## src/rtl/xentry_types.sv

```systemverilog
// Shared request and store-buffer types for the L1 data cache request path.
// Latency: n/a (types only).
// Backpressure: n/a.
package xentry_types;

  // Memory operations presented on the dcache request port.
  typedef enum logic [1:0] {
    LOAD              = 2'd0,
    STORE             = 2'd1,
    LOAD_RESERVED     = 2'd2,
    STORE_CONDITIONAL = 2'd3
  } memory_operation_e;

  // Store buffer control states; independent of the arbiter's own FSM.
  typedef enum logic [1:0] {
    ST_IDLE  = 2'd0,
    ST_DRAIN = 2'd1,
    ST_LOAD  = 2'd2
  } store_buffer_state_e;

endpackage

```

## src/rtl/store_buffer_fifo.sv

```systemverilog
// Store entry FIFO holding {address, data}; head is visible combinationally.
// Latency: a pushed entry is counted and visible at the head one cycle later.
// Backpressure: pushes are dropped when full, pops ignored when empty; the top gates both.
module store_buffer_fifo #(
  parameter int XLEN  = 32,
  parameter int DEPTH = 4
) (
  input  logic                     clk,
  input  logic                     reset,
  input  logic                     push,
  input  logic [XLEN-1:0]          push_address,
  input  logic [XLEN-1:0]          push_data,
  input  logic                     pop,
  output logic [XLEN-1:0]          head_address,
  output logic [XLEN-1:0]          head_data,
  output logic                     full,
  output logic                     empty,
  output logic [$clog2(DEPTH):0]   count
);

  localparam int AW = $clog2(DEPTH);
  localparam logic [AW:0] ONE     = (AW+1)'(1);
  localparam logic [AW:0] DEPTH_C = (AW+1)'(DEPTH);

  logic [XLEN-1:0] addr_mem [DEPTH];
  logic [XLEN-1:0] data_mem [DEPTH];
  logic [AW:0]     wr_ptr;
  logic [AW:0]     rd_ptr;
  logic [AW:0]     count_q;
  logic            do_push;
  logic            do_pop;

  // Full/empty come from the registered count only, so a same-cycle pop never frees a slot.
  assign full    = (count_q == DEPTH_C);
  assign empty   = (count_q == '0);
  assign do_push = push && !full;
  assign do_pop  = pop && !empty;
  assign count   = count_q;

  assign head_address = addr_mem[rd_ptr[AW-1:0]];
  assign head_data    = data_mem[rd_ptr[AW-1:0]];

  // Storage array: written at the tail slot; contents need no reset since count gates reads.
  always_ff @(posedge clk) begin
    if (do_push) begin
      addr_mem[wr_ptr[AW-1:0]] <= push_address;
      data_mem[wr_ptr[AW-1:0]] <= push_data;
    end
  end

  // Pointers with wrap bit and occupancy count.
  always_ff @(posedge clk or posedge reset) begin
    if (reset) begin
      wr_ptr  <= '0;
      rd_ptr  <= '0;
      count_q <= '0;
    end else begin
      if (do_push) wr_ptr <= wr_ptr + ONE;
      if (do_pop)  rd_ptr <= rd_ptr + ONE;
      case ({do_push, do_pop})
        2'b10:   count_q <= count_q + ONE;
        2'b01:   count_q <= count_q - ONE;
        default: count_q <= count_q;
      endcase
    end
  end

  // The wrap-bit pointer distance must always agree with the count.
  count_matches_ptrs: assert property (@(posedge clk) disable iff (reset)
    count_q == (wr_ptr - rd_ptr));

endmodule

```

## src/rtl/dcache_store_buffer.sv

```systemverilog
// Store buffer between the L1 dcache miss port and the L2 request arbiter.
// Latency: stores acked in the request cycle; drained one per L2 handshake; loads pass through once empty.
// Backpressure: no store ack while full or while a load is in flight; loads wait for the buffer to empty.
module dcache_store_buffer
  import xentry_types::*;
#(
  parameter int XLEN  = 32,
  parameter int DEPTH = 4
) (
  input  logic                     clk,
  input  logic                     reset,
  input  logic [XLEN-1:0]          dcache_req_address,
  input  memory_operation_e        dcache_req_type,
  input  logic                     dcache_req_valid,
  input  logic [XLEN-1:0]          dcache_word_to_store,
  output logic [XLEN-1:0]          dcache_fetched_word,
  output logic                     dcache_req_fulfilled,
  output logic [XLEN-1:0]          req_address,
  output memory_operation_e        req_type,
  output logic                     req_valid,
  output logic [XLEN-1:0]          word_to_store,
  input  logic [XLEN-1:0]          fetched_word,
  input  logic                     req_fulfilled,
  output logic [$clog2(DEPTH):0]   buffer_count
);

  store_buffer_state_e state_q;
  store_buffer_state_e state_d;

  logic            full;
  logic            empty;
  logic [XLEN-1:0] head_address;
  logic [XLEN-1:0] head_data;
  logic            store_accept;
  logic            pop;

  // A store is absorbed whenever there is room, except while a load owns the L2 port.
  assign store_accept = !reset && dcache_req_valid && (dcache_req_type == STORE) &&
                        !full && (state_q != ST_LOAD);
  // Only a drain handshake retires an entry; stray fulfils in other states are ignored.
  assign pop = (state_q == ST_DRAIN) && req_fulfilled;

  store_buffer_fifo #(
    .XLEN  (XLEN),
    .DEPTH (DEPTH)
  ) u_fifo (
    .clk          (clk),
    .reset        (reset),
    .push         (store_accept),
    .push_address (dcache_req_address),
    .push_data    (dcache_word_to_store),
    .pop          (pop),
    .head_address (head_address),
    .head_data    (head_data),
    .full         (full),
    .empty        (empty),
    .count        (buffer_count)
  );

  // State register.
  always_ff @(posedge clk or posedge reset) begin
    if (reset) begin
      state_q <= ST_IDLE;
    end else begin
      state_q <= state_d;
    end
  end

  // Next state and output muxing; every fulfil returns to idle so L2 valid always has a gap.
  always_comb begin
    state_d              = state_q;
    req_address          = '0;
    req_type             = LOAD;
    req_valid            = 1'b0;
    word_to_store        = '0;
    dcache_fetched_word  = '0;
    dcache_req_fulfilled = store_accept;

    case (state_q)
      ST_IDLE: begin
        if (!empty) begin
          state_d = ST_DRAIN;
        end else if (dcache_req_valid && (dcache_req_type != STORE)) begin
          state_d = ST_LOAD;
        end
      end
      ST_DRAIN: begin
        req_address   = head_address;
        word_to_store = head_data;
        req_type      = STORE;
        req_valid     = 1'b1;
        if (req_fulfilled) begin
          state_d = ST_IDLE;
        end
      end
      ST_LOAD: begin
        req_address          = dcache_req_address;
        req_type             = dcache_req_type;
        req_valid            = dcache_req_valid;
        dcache_fetched_word  = fetched_word;
        dcache_req_fulfilled = req_fulfilled;
        if (req_fulfilled) begin
          state_d = ST_IDLE;
        end
      end
      default: begin
        state_d = ST_IDLE;
      end
    endcase

    // Outputs are forced quiet for the whole reset window, not just after the first edge.
    if (reset) begin
      req_address          = '0;
      req_type             = LOAD;
      req_valid            = 1'b0;
      word_to_store        = '0;
      dcache_fetched_word  = '0;
      dcache_req_fulfilled = 1'b0;
    end
  end

endmodule
```

## config.mk

```make
export PLATFORM = ihp-sg13g2
export DESIGN_NAME = dcache_store_buffer
export DESIGN_NICKNAME = d
export VERILOG_FILES = /design/src/rtl/xentry_types.sv /design/src/rtl/store_buffer_fifo.sv /design/src/rtl/dcache_store_buffer.sv
export SDC_FILE = /design/constraint.sdc
export NUM_CORES = 1
export LEC_CHECK = 0
export ABC_CLOCK_PERIOD_IN_PS = 2100
export BUFFER_PORTS_ARGS = -buffer_cell sg13g2_buf_1
export CORE_UTILIZATION = 40
export CTS_CLUSTER_SIZE = 4
export DETAILED_ROUTE_END_ITERATION = 6
export GPL_ROUTABILITY_DRIVEN = 0
export GPL_TIMING_DRIVEN = 1
export PLACE_DENSITY_LB_ADDON = 0.05
export SETUP_SLACK_MARGIN = 0.2
export SYNTH_ARGS = -nofsm -noshare
export SYNTH_HDL_FRONTEND = slang
export SYNTH_SLANG_ARGS = --single-unit
```

## constraint.sdc

```tcl
create_clock -name clk -period 2.1 [get_ports clk]
set_input_delay 0.105 -clock clk [delete_from_list [all_inputs] [get_ports clk]]
set_output_delay 0.105 -clock clk [all_outputs]
set_load 0.03 [all_outputs]
```

### Word level (Yosys, flattened, before mapping)

Memories as Yosys holds them, arrays and structs flattened.
Cells that the tools add are included.

* add/sub/neg operators: 4
* equality and inequality tests: 10
* muxes and demuxes: 19
* reductions and logical operators: 16

Operators by type and width (count)
* $mux W32: 5
* $pmux W32 S2: 1
* $add A3 B1 Y3 const B: 3
* $logic_and A1 B1 Y1: 8
* $mux W2: 4
* $pmux W2 S2: 2
* $eq A2 B1 Y1 const B: 3
* $pmux W3 S2: 1
* $mux W1: 5
* $eq A2 B2 Y1 const B: 2
* $ne A2 B1 Y1 const B: 2
* $eq A3 B3 Y1 const B: 1
* $logic_not A1 Y1: 3
* $logic_not A3 Y1: 1
* $ne A3 B3 Y1 const B: 1
* $sub A3 B1 Y3 const B: 1
* $logic_not A2 Y1: 1
* $ne A2 B2 Y1 const B: 1
* $pmux W1 S2: 1
* $reduce_and A2 Y1: 1
* $reduce_bool A2 Y1: 1
* $reduce_or A2 Y1: 1

* register bits after elaboration: 11
* bits in writable memories: 256
* bits of input ports: 102
* output and inout bits: 103
* logic and storage cells: 55
* memories: 2

Memory list
* u_fifo.addr_mem: words 4, width 32, read ports 1, clocked after memory_dff 0, write ports 1, RTL line store_buffer_fifo.sv:25 `logic [XLEN-1:0] addr_mem [DEPTH];`
* u_fifo.data_mem: words 4, width 32, read ports 1, clocked after memory_dff 0, write ports 1, RTL line store_buffer_fifo.sv:26 `logic [XLEN-1:0] data_mem [DEPTH];`

### Logic depth before layout (Yosys ltp)

Gate-level depths: netlist of the first run.

* word-level depth: 8
* depth in mapped cells: 8
* mapped depth without buffers: 4

### Hierarchy

From an unflattened synthesis of the first run, not the netlist that was laid out.

* cell total of the unflattened synthesis: 877
* area total of the unflattened synthesis: 23712.4 sq um

Modules (own cells, without submodules)
* store_buffer_fifo: times used 1, cells each 671, area each 21645.8 sq um, sequential area each 12884.1 sq um
* dcache_store_buffer: times used 1, cells each 206, area each 2066.6 sq um, sequential area each 98.0 sq um

### Least setup slack after synthesis of the first run

OpenSTA, ideal clock, no wires.

* kind: register -> register
* start point: reg u_fifo.count_q[0] (netlist: u_fifo.count[0])
* end point: mem u_fifo.addr_mem[3][0]
* setup time: 118 ps
* arrival time: 1117 ps
* required time: 1982 ps
* setup slack: 865 ps
* cell stages (with the launch flop): 9
* buffers on the path: 4
* period minus slack after synthesis: 1235 ps
* cell sequence: dfrbpq_1 -> buf_4 -> inv_1 -> nand3b_1 -> buf_2 -> nand4_1 -> buf_8 -> buf_16 -> mux2_1

* cells in the longest elaborated chain, start to end: 7

RTL lines
* start: declaration: RTL line store_buffer_fifo.sv:29 `logic [AW:0] count_q;`
* start signal: assignment: RTL line store_buffer_fifo.sv:61 `2'b10: count_q <= count_q + ONE;`
* start signal: assignment: RTL line store_buffer_fifo.sv:62 `2'b01: count_q <= count_q - ONE;`
* start signal: assignment: RTL line store_buffer_fifo.sv:63 `default: count_q <= count_q;`
* $eq A3 B3 Y1 (*): RTL line store_buffer_fifo.sv:34 `assign full = (count_q == DEPTH_C);`
* $logic_not A1 Y1 (*): RTL line store_buffer_fifo.sv:36, dcache_store_buffer.sv:39
* $logic_and A1 B1 Y1: RTL line dcache_store_buffer.sv:38 `assign store_accept = !reset && dcache_req_valid && (dcache_req_type == STORE) &&`
* $logic_and A1 B1 Y1: RTL line dcache_store_buffer.sv:39 `!full && (state_q != ST_LOAD);`
* $logic_and A1 B1 Y1 (*): RTL line store_buffer_fifo.sv:36 `assign do_push = push && !full;`
* $mux W1 (*): RTL line store_buffer_fifo.sv:45 `if (do_push) begin`
* $mux W1 (implied by the code) (*): RTL line store_buffer_fifo.sv:46 `addr_mem[wr_ptr[AW-1:0]] <= push_address;`
* end: declaration: RTL line store_buffer_fifo.sv:25

Mark *: on every way between the ends. The rest lies on a longest branch, timed or not.

### Final worst setup path of the first run

* start point: reg u_fifo.rd_ptr[0]
* end point: out req_address[29]

* cells in the longest elaborated chain, start to end: 3

RTL lines
* start: declaration: RTL line store_buffer_fifo.sv:28 `logic [AW:0] rd_ptr;`
* start signal: assignment: RTL line store_buffer_fifo.sv:59 `if (do_pop) rd_ptr <= rd_ptr + ONE;`
* $mem_v2 Z4 W32
* $pmux W32 S2: RTL line dcache_store_buffer.sv:79 `case (state_q)`
* $mux W32: RTL line dcache_store_buffer.sv:112 `if (reset) begin`
* end: declaration: RTL line dcache_store_buffer.sv:18 `output logic [XLEN-1:0] req_address,`

No other way between the ends.

==> results.toml, run 1 <==
[outcome]
status = "finished, violations left"
violations = "max-fanout violations"

[yosys]
muxShareOfSynthArea_pct = 30.61
synth_commonest_cells = "265 x dfrbpq_1, 251 x mux2_1, 67 x and2_1, 64 x mux4_1, 40 x inv_1"
ys_ff_latch = 265
synth_top_area_share_pct = 55.72
synth_comb_area_leader = "multiplexers"
ys_types = 30
synth_flop_cell = "dfrbpq_1"
synthXorXnorAreaFrac_pct = 0.2492
netlist_area_um2 = 23300
synth_compound_area_share_pct = 2.089
syn_area_per_cell_um2 = 27.71
yosys.area_share.simple_pct = 3.824
synth.most_common_cell = "dfrbpq_1"
syn_inst = 841
synth_area_leaders = "dfrbpq_1 56%, mux2_1 20%, mux4_1 10%"
synth.largest_area_cell = "dfrbpq_1"
ys_seq_area_share_pct = 55.72
yosysWarnings = 1

[global_route]
grt-ovfl-total = 0
grt_util_metal3_pct = 12.71
grt.busiest_layer = "Metal2"
grt_use_metal4_pct = 0.005643
grt_pass1_vias = 9044
grtUsagemetal2_pct = 17.53
grt_pass1_wl_um = 65840
grt_max_degree = 17
grt_use_total_pct = 7.451
antenna_found_initial = 0

[critical_path]
critPathMaxFanout = 8
cp.arrival_ns = 1.67
start_kind = "register"
crit_type = "reg2out"
critical-path-max-stage-delay_ns = 0.40
crit_path_cell_trace = "buf_1, mux4_1, a22oi_1, inv_1, buf_1"
critPathRequiredTime_ns = 2.00
critPathCaptureType = "output pin"
critPathSlowestCell = "buf_1"
cpMostUsedCell = "buf_1"

[layout]
diodes = 0
drive_gt1_share_pct = 9.537
area_delta_synth_final_pct = 34.35
fin_nets = 1578
final_cell_area_um2 = 31300

[sta]
finalHoldViolCount = 0
min_period_ns = 1.770
rsz0062_at_grt = "no"
period_share_pct = 84.30
drv_fanout = 1
maxSlewHeadroom_pct = 82.93
fmax_ghz = 0.5649
skew_ns = 0.009488
tightest_slew_ns = 0.4280
tns_ns = 0
setup_viol_count_final = 0
slew_violations = 0

[clocking]
htreeDepth = 4
cts_root_buf = "buf_8"
clk_latency_ns = 0.39
cts-buffers-inserted = 84
cts_tree = "done"
cts.sink_count = 265
clk_path_buf_depth = 3
clkTransAtPathRegs_ns = 0.02

[detailed_routing]
route.detailed.drc = 0
vias = 7968
drtAntennaViolNets = 0
wirelength_um = 43290
wl_per_cell_um = 29.07
drt_iter0_markers = 243
dr.pass1.iters = 4
vias_per_cell = 5.351

[floorplanning]
dieArea_um2 = 76370
die_h_um = 276.4
start_util_pct = 40.61
rows = 63
core-area_um2 = 57380
io_pins = 205
die_width_um = 276.4
tapCellCount = 0

[place]
postPlaceCellArea_um2 = 25850
io_buffers = 204
hpwl_um = 32060

[job]
cap_violations = 0

[min_path]
hold_class = "in2reg"

[pwr]
p_leak_nw = 1900
ir_worst_vdd_v = 0.008959
p_per_area_nw_per_um2 = 787.8
==> final timing paths <==
path,from,to,slack (ns),cells after the start
worst max-delay path,u_fifo.rd_ptr[0],req_address[29],0.33,5
min in group asynchronous,reset,u_fifo.count[2],0.08,2
worst min-delay path,dcache_req_address[31],u_fifo.addr_mem[0][31],0.03,2
worst max register to register,state_q[0],u_fifo.data_mem[1][19],0.49,6
max in group asynchronous,reset,u_fifo.wr_ptr[1],1.76,3
worst min register to register,u_fifo.wr_ptr[1],u_fifo.wr_ptr[1],0.31,1
==> cell usage in the layout, fill, tap and decap left out, types with 2 or more instances in the layout <==
cell / instances
xnor2_1: 3
tiehi: 256
a21o_1: 3
a21oi_1: 5
nor2_1: 5
inv_1: 41
dfrbpq_1: 264
mux2_2: 7
nand3_1: 2
a22oi_1: 35
buf_16: 96
nor3_1: 4
mux4_1: 64
buf_4: 4
nand3b_1: 2
nand4_1: 5
and3_1: 2
nand2_1: 3
buf_1: 267
buf_2: 28
dlygate4sd3_1: 63
nor2b_2: 2
and2_1: 66
mux2_1: 251
==> area by class of cell <==
type	instances	area, um2
fillers	2954	26080
flip-flops and latches	265	12980
multi-input cells	467	8575
clock buffers	97	4378
repair buffers	362	3279
tie cells	256	1858
inverters	40	217.7
clock inverters	2	12.70
==> through the flow <==
step                      hold WS, ns  util [%]  instances  worst slack (ns)  total power, mW
after floorplan                0.2362         -       1096            0.8648            14.67
after global placement         0.2910     45.05       1327            0.4323            15.80
after detailed placement       0.3027     45.05       1327            0.4135            15.83
after CTS                    0.003997     54.50       1489            0.2332            24.84
after global routing         0.004870     54.55       1489            0.2070            25.60
final                         0.02830     54.55       1489            0.3296            24.66
==> registers in the layout (all words and copies together), names as in the netlist <==
| register | cells |
|---|---|
| state_q | 2 |
| u_fifo.addr_mem | 128 |
| u_fifo.count | 3 |
| u_fifo.data_mem | 128 |
| u_fifo.rd_ptr | 2 |
| u_fifo.wr_ptr | 2 |
==> critical path: cells and delay by family, from the launching register on <==
family	cells	cell delay, ns
buf+inv	3	0.58
mux	1	0.34
flops	1	0.28
compound gates	1	0.08
==> what timing repair did <==
| item | in CTS | in global routing |
|---|---|---|
| pin swaps | 0 | 0 |
| hold buffers | 63 | 0 |
| setup buffers | 0 | 0 |
| hold endpoints to repair | 252 | 0 |
| gates resized for setup | 3 | 11 |
| endpoints found under the setup margin | 27 | 57 |
==> where the power goes <==
part | internal, mW | switching, mW
sequential | 10.2 | 0.825
clock | 6.64 | 2.23
combinational | 2.98 | 1.83
==> layer usage <==
layer   up-vias  routed length, um
Metal1     4369                  -
Metal2     3558              22720
Metal3       41              20250
Metal4        0                318
Metal5        -                  0
==> logic make-up after synthesis <==
logic type	Yosys count
muxes	322
buffers and inverters	108
xor gates and xnor gates	4
and+or+nand+nor	96
other	1
DFF	265
AOI/OAI and AO/OA	45
No activity file was read; power rests on OpenSTA's default activity.
==> run 2: changes to the inputs <==
--- a/config.mk
+++ b/config.mk
@@ -5,7 +5,7 @@
 export SDC_FILE = /design/constraint.sdc
 export NUM_CORES = 1
 export LEC_CHECK = 0
-export ABC_CLOCK_PERIOD_IN_PS = 2100
+export ABC_CLOCK_PERIOD_IN_PS = 1700
 export BUFFER_PORTS_ARGS = -buffer_cell sg13g2_buf_1
 export CORE_UTILIZATION = 40
 export CTS_CLUSTER_SIZE = 4
==> constraint.sdc (replaced) <==
create_clock -name clk -period 1.7 [get_ports clk]
set_input_delay 0.085 -clock clk [delete_from_list [all_inputs] [get_ports clk]]
set_output_delay 0.085 -clock clk [all_outputs]
set_load 0.03 [all_outputs]
==> run 2 against run 1 <==
The run still ends with max-fanout violations unresolved. Sequential power is 23% higher. Hold slack hardly changed. Global-route usage is 0.11 points higher. Setup slack worse by 0.059 ns. Count of clock-buffer cells in the layout stayed put. Non-clock buffer count is 24 higher. Flip-flop and latch count stayed put. Critical path type unchanged. Clock power is 24% higher. Register-to-register slack worse by 0.22 ns.
==> results.toml, run 2 (same netlist as run 1, synthesis figures left out) <==
[critical_path]
critPathRequiredTime_ns = 1.62
start_kind = "register"
crit_type = "reg2out"
critPathMaxFanout = 8
cp.arrival_ns = 1.34
critPathCaptureType = "output pin"
reg2reg_to = "u_fifo.addr_mem[1][26]"
r2r_start = "state_q[0]"
r2r_setup_slack_ns = 0.27
rr_worst_depth = 7

[outcome]
status = "finished, violations left"
violations = "max-fanout violations"

[global_route]
grt-ovfl-total = 0
grt_pass1_wl_um = 67000
antenna_found_initial = 0
grt_pass1_vias = 9130
grt_max_degree = 17
grt_use_total_pct = 7.562

[floorplanning]
rows = 63
die_width_um = 276.4
start_util_pct = 40.61
io_pins = 205
tapCellCount = 0
dieArea_um2 = 76370
core-area_um2 = 57380
die_h_um = 276.4

[min_path]
hp-start = "req_fulfilled"
min_to = "state_q[1]"
whs_path_depth = 4
hold_class = "in2reg"

[job]
cap_violations = 0

[sta]
finalHoldViolCount = 0
rsz0062_at_grt = "yes"
tns_ns = 0
min_period_ns = 1.430
maxSlewHeadroom_pct = 88.79
setup_viol_count_final = 0
period_share_pct = 84.10
tightest_slew_ns = 0.2812
skew_ns = 0.007641
fmax_ghz = 0.6995
drv_fanout = 1
slew_violations = 0

[place]
hpwl_um = 32070
io_buffers = 204
place_inst = 1332

[detailed_routing]
drtAntennaViolNets = 0
route.detailed.drc = 0
drt_iter0_markers = 226
dr.pass1.iters = 4
vias_per_cell = 5.357
wirelength_um = 44010
wl_per_cell_um = 29.09
dr_wl_metal3_um = 20120
vias = 8105
wl_metal4_um = 544
wl_metal2_um = 23350

[pwr]
p_per_area_nw_per_um2 = 962.0
design_power_total_mw = 31.14
ir_worst_vdd_v = 0.009919
p_leak_nw = 1871

[clocking]
cts_root_buf = "buf_8"
cts-buffers-inserted = 84
clk_path_buf_depth = 3
htreeDepth = 4
clk_latency_ns = 0.39
clkTransAtPathRegs_ns = 0.02
cts_tree = "done"
cts.sink_count = 265

[layout]
layout_commonest_cell = "dfrbpq_1"
drive_gt1_share_pct = 18.77
area_delta_synth_final_pct = 38.91
fin_nets = 1602
diodes = 0
final_cells = 1513
nFillCells = 2871
final_cell_mix = "261 x dfrbpq_1, 256 x tiehi, 251 x mux2_1, 153 x buf_1, 108 x buf_2"
-- run 2: cell count changes in the layout (fill, tap and decap cells not counted), moves of 2 or more --
cell | previous run | this run
buf_1 | 267 | 153
dfrbpq_1 | 264 | 261
buf_8 | 1 | 28
dfrbpq_2 | 1 | 4
buf_4 | 4 | 32
buf_2 | 28 | 108
buf_16 | 96 | 98
-- run 2: worst max-delay path, cell delays in order (launching register included) --
cell and delay, ns:
dfrbpq_2 0.19, nand2b_2 0.12, nor2_2 0.13, buf_8 0.13
buf_8 0.09, buf_8 0.07, and2_1 0.10, buf_4 0.12
-- run 2: routing by layer --
layer   share of wire (%)  track usage (%)
Metal5                  0                0
Metal4                1.2           0.1411
Metal3                 46            12.60
Metal2                 53            18.02
-- run 2: where the power goes --
part | switching [mW] | internal, mW | total, mW
logic | 2.39 | 4.25 | 6.64
registers | 0.987 | 12.5 | 13.5
clock network | 2.76 | 8.20 | 11.0
total | 6.13 | 25.0 | 31.1
-- run 2: worst max path at each step --
stage	startpoint	end	slack (ns)	depth (start not counted)
2_1_floorplan	u_fifo.count[0]	u_fifo.addr_mem[3][0]	0.46	8
3_3_place_gp	u_fifo.count[0]	u_fifo.addr_mem[1][7]	0.17	6
3_5_place_dp	u_fifo.count[0]	u_fifo.addr_mem[1][7]	0.14	6
4_1_cts	state_q[0]	word_to_store[14]	0.20	6
6_report	state_q[0]	dcache_fetched_word[11]	0.27	7
5_1_grt	state_q[0]	req_address[5]	0.17	8
-- run 2: area by class of cell --
type	instances	area (um2)	share of cell area, %
clock buffers	97	4378	13.53
flip-flops and latches	265	12990	40.13
tie cells	256	1858	5.740
inverters	40	217.7	0.6727
multi-input cells	467	8584	26.52
repair buffers	386	4327	13.37
clock inverters	2	12.70	0.03924
-- run 2: repair_timing --
action                                  4_1_cts  5_1_grt
setup buffers                                10        8
hold buffers                                 64        0
endpoints found under the hold margin       256        0
endpoints found under the setup margin      168      208
pin swaps                                     1        4
resized for setup                           120       77
-- run 2: through the flow --
step | util [%] | instance area (um2) | hold WS [ns] | worst slack [ns]
after detailed placement | 45.32 | 26010 | 0.3006 | 0.1373
after floorplan | - | 25150 | 0.2162 | 0.4648
final | 56.41 | 32370 | 0.02834 | 0.2703
after global placement | 45.32 | 26010 | 0.2983 | 0.1711
after global routing | 56.41 | 32370 | 0.01952 | 0.1681
after CTS | 55.61 | 31910 | 0.0002299 | 0.2001
==> run 3: changes to the inputs <==
--- a/config.mk
+++ b/config.mk
@@ -5,7 +5,8 @@
 export SDC_FILE = /design/constraint.sdc
 export NUM_CORES = 1
 export LEC_CHECK = 0
-export ABC_CLOCK_PERIOD_IN_PS = 1700
+export ABC_AREA = 1
+export ABC_CLOCK_PERIOD_IN_PS = 1350
 export BUFFER_PORTS_ARGS = -buffer_cell sg13g2_buf_1
 export CORE_UTILIZATION = 40
 export CTS_CLUSTER_SIZE = 4
==> constraint.sdc (replaced) <==
create_clock -name clk -period 1.35 [get_ports clk]
set_input_delay 0.0675 -clock clk [delete_from_list [all_inputs] [get_ports clk]]
set_output_delay 0.0675 -clock clk [all_outputs]
set_load 0.03 [all_outputs]
==> run 3 against run 2 <==
Clock skew decreased by 0.0011 ns. Largest power group unchanged. Non-clock buffer count increased by 198. Global-route usage up 1.0 points. Flip-flop and latch count unchanged. Hold slack gained 0.12 ns. The flow finishes with violations (max-fanout violations, negative setup slack).
==> results.toml, run 3 <==
[pwr]
ir_worst_vdd_v = 0.01936
p_per_area_nw_per_um2 = 999.9
p_leak_nw = 1709

[detailed_routing]
route.detailed.drc = 0
vias_per_cell = 5.155
dr.pass1.iters = 4
wl_per_cell_um = 23.30
vias = 12228
drtAntennaViolNets = 0
drt_iter0_markers = 533
wirelength_um = 55270

[layout]
diodes = 0
fin_nets = 2458
layout_commonest_cell = "o21ai_1"
drive_gt1_share_pct = 25.25
final_cells = 2372
final_cell_area_um2 = 40810
nFillCells = 2839
fin_util_pct = 67.07
multiInputGateArea_um2 = 9092
area_delta_synth_final_pct = 65.76
final-seq-area_um2 = 12990
final_cell_mix = "390 x o21ai_1, 259 x dfrbpq_1, 256 x tiehi, 208 x buf_16, 191 x nand2_1"

[yosys]
ys_seq_area_share_pct = 52.73
synth_flop_cell = "dfrbpq_1"
synth_area_leaders = "dfrbpq_1 53%, o21ai_1 14%, nand2_1 7.6%"
ys_ff_latch = 265
syn_inst = 1548
synth.most_common_cell = "o21ai_1"
synth_commonest_cells = "390 x o21ai_1, 265 x dfrbpq_1, 258 x nand2_1, 175 x inv_1, 129 x a21oi_1"
syn_area_per_cell_um2 = 15.91
netlist_area_um2 = 24620
synth_top_area_share_pct = 52.73
ys_types = 23
synth.largest_area_cell = "dfrbpq_1"
yosysWarnings = 1

[sta]
finalHoldViolCount = 0
min_period_ns = 1.679
tightest_slew_ns = 0.2192
skew_ns = 0.006512
period_share_pct = 124.4
slew_violations = 0
setup_ws_ns = -0.3295
rsz0062_at_grt = "yes"
drv_fanout = 1
maxSlewHeadroom_pct = 91.26
setup_viol_count_final = 109
fmax_ghz = 0.5954

[global_route]
grt_max_degree = 17
grt_pass1_vias = 12439
grt-ovfl-total = 0
antenna_found_initial = 0
grt_use_total_pct = 8.575
grt_pass1_wl_um = 82210

[critical_path]
cp.arrival_ns = 1.94
critPathMaxFanout = 3
crit_type = "reg2reg"
critPathCaptureType = "register"
reg2reg_to = "state_q[1]"
critical-path-max-stage-delay_ns = 0.19
r2r_setup_slack_ns = -0.33
cpMostUsedCell = "buf_1"
critPathRequiredTime_ns = 1.61
cp_top_family = "buffers and inverters"
rr_worst_depth = 20
start_kind = "register"
critPathBufInv = 19
crit_path_cell_trace = "inv_4, buf_1, buf_1, buf_1, buf_1, buf_1, buf_2, buf_2, buf_1, buf_1, buf_1, buf_1, buf_1, buf_1, buf_1, buf_1, buf_1, buf_1, buf_2, o21ai_1"
critPathSlowestCell = "dfrbpq_2"
r2r_start = "state_q[1]"

[clocking]
cts.sink_count = 265
cts_tree = "done"
htreeDepth = 4
clk_latency_ns = 0.39
cts-buffers-inserted = 84
clkTransAtPathRegs_ns = 0.02
clk_path_buf_depth = 3
cts_root_buf = "buf_8"

[place]
hpwl_um = 37760
place_inst = 2106
postPlaceCellArea_um2 = 28130
pre_cts_ws_ns = 0.02193
io_buffers = 204

[floorplanning]
io_pins = 205
core-area_um2 = 60860
dieArea_um2 = 80150
rows = 65
tapCellCount = 0
start_util_pct = 40.46
die_width_um = 283.1
die_h_um = 283.1

[outcome]
violations = "max-fanout violations, negative setup slack"
status = "finished, violations left"

[job]
cap_violations = 0

[min_path]
min_to = "u_fifo.count[0]"
whs_path_depth = 7
hp-start = "dcache_req_type[1]"
hold_class = "in2reg"
run 3: cell count changes after synthesis, sizes merged, moves of 7 or more:
cell / before / now
o21ai: 1 / 390
mux2: 258 / 0
nand3: 2 / 72
mux4: 64 / 0
a21oi: 5 / 129
buf: 68 / 117
inv: 40 / 177
nor2: 6 / 13
nor2b: 3 / 33
nand2b: 1 / 64
and2: 67 / 0
a22oi: 35 / 1
nand2: 3 / 278
run 3: cells by family after synthesis:
group                     share of synthesized area, %
and+or+nand+nor                                  15.24
xor gates and xnor gates                        0.2948
buffers and inverters                            12.54
AOI/OAI and AO/OA                                19.17
other                                          0.02948
DFF                                              52.73
run 3: area by class of cell:
cell class / instances / area share, %
clock buffers: 100 / 10.78
clock inverters: 2 / 0.03112
inverters: 177 / 2.454
multi-input cells: 988 / 22.28
flip-flops and latches: 265 / 31.84
tie cells: 256 / 4.552
repair buffers: 584 / 28.07
run 3: metal layers:
layer   track usage (%)  wire, um  vias to the layer above
Metal5                0         0                        -
Metal4           0.1554      1069                        0
Metal3            13.61     22600                      151
Metal2            21.31     31600                     5407
Metal1                -         -                     6670
run 3: what timing repair did:
action / CTS / global route
gates cloned: 0 / 0
setup endpoints to repair: 325 / 357
resized for setup: 496 / 317
setup buffers: 58 / 40
hold buffers: 66 / 0
pin swaps: 44 / 21
endpoints found under the hold margin: 260 / 0
run 3: through the flow:
| step | power [mW] | TNS [ns] | hold WS (ns) |
|---|---|---|---|
| global route | 42.56 | -25.67 | 0.1326 |
| floorplan | 20.72 | 0 | 0.2048 |
| detailed placement | 23.37 | 0 | 0.2788 |
| finish | 40.81 | -12.04 | 0.1436 |
| CTS | 40.19 | -6.517 | 0.05486 |
| global placement | 23.24 | 0 | 0.2750 |
run 3: worst max path at each step:
stage / startpoint / slack (ns) / to / cells past startpoint
3_3_place_gp: reset / 0.03 / u_fifo.data_mem[2][1] / 11
5_1_grt: state_q[1] / -0.40 / state_q[1] / 20
2_1_floorplan: u_fifo.count[1] / 0.20 / u_fifo.data_mem[1][15] / 10
4_1_cts: state_q[1] / -0.16 / req_address[27] / 9
6_report: state_q[1] / -0.33 / state_q[1] / 20
3_5_place_dp: reset / 0.02 / u_fifo.addr_mem[2][23] / 11
run 3: report_power, final:
group          total (mW)  switching (mW)  internal [mW]
sequential           15.7            1.04           14.6
clock                13.9            3.56           10.4
combinational        11.2            5.56           5.67
run 3: tightest hold or removal path, delay by kind of cell:
family / cells / cell delay, ns
and+or+nand+nor: 5 / 0.28
xor gates and xnor gates: 1 / 0.08
buffers and inverters: 1 / 0.06
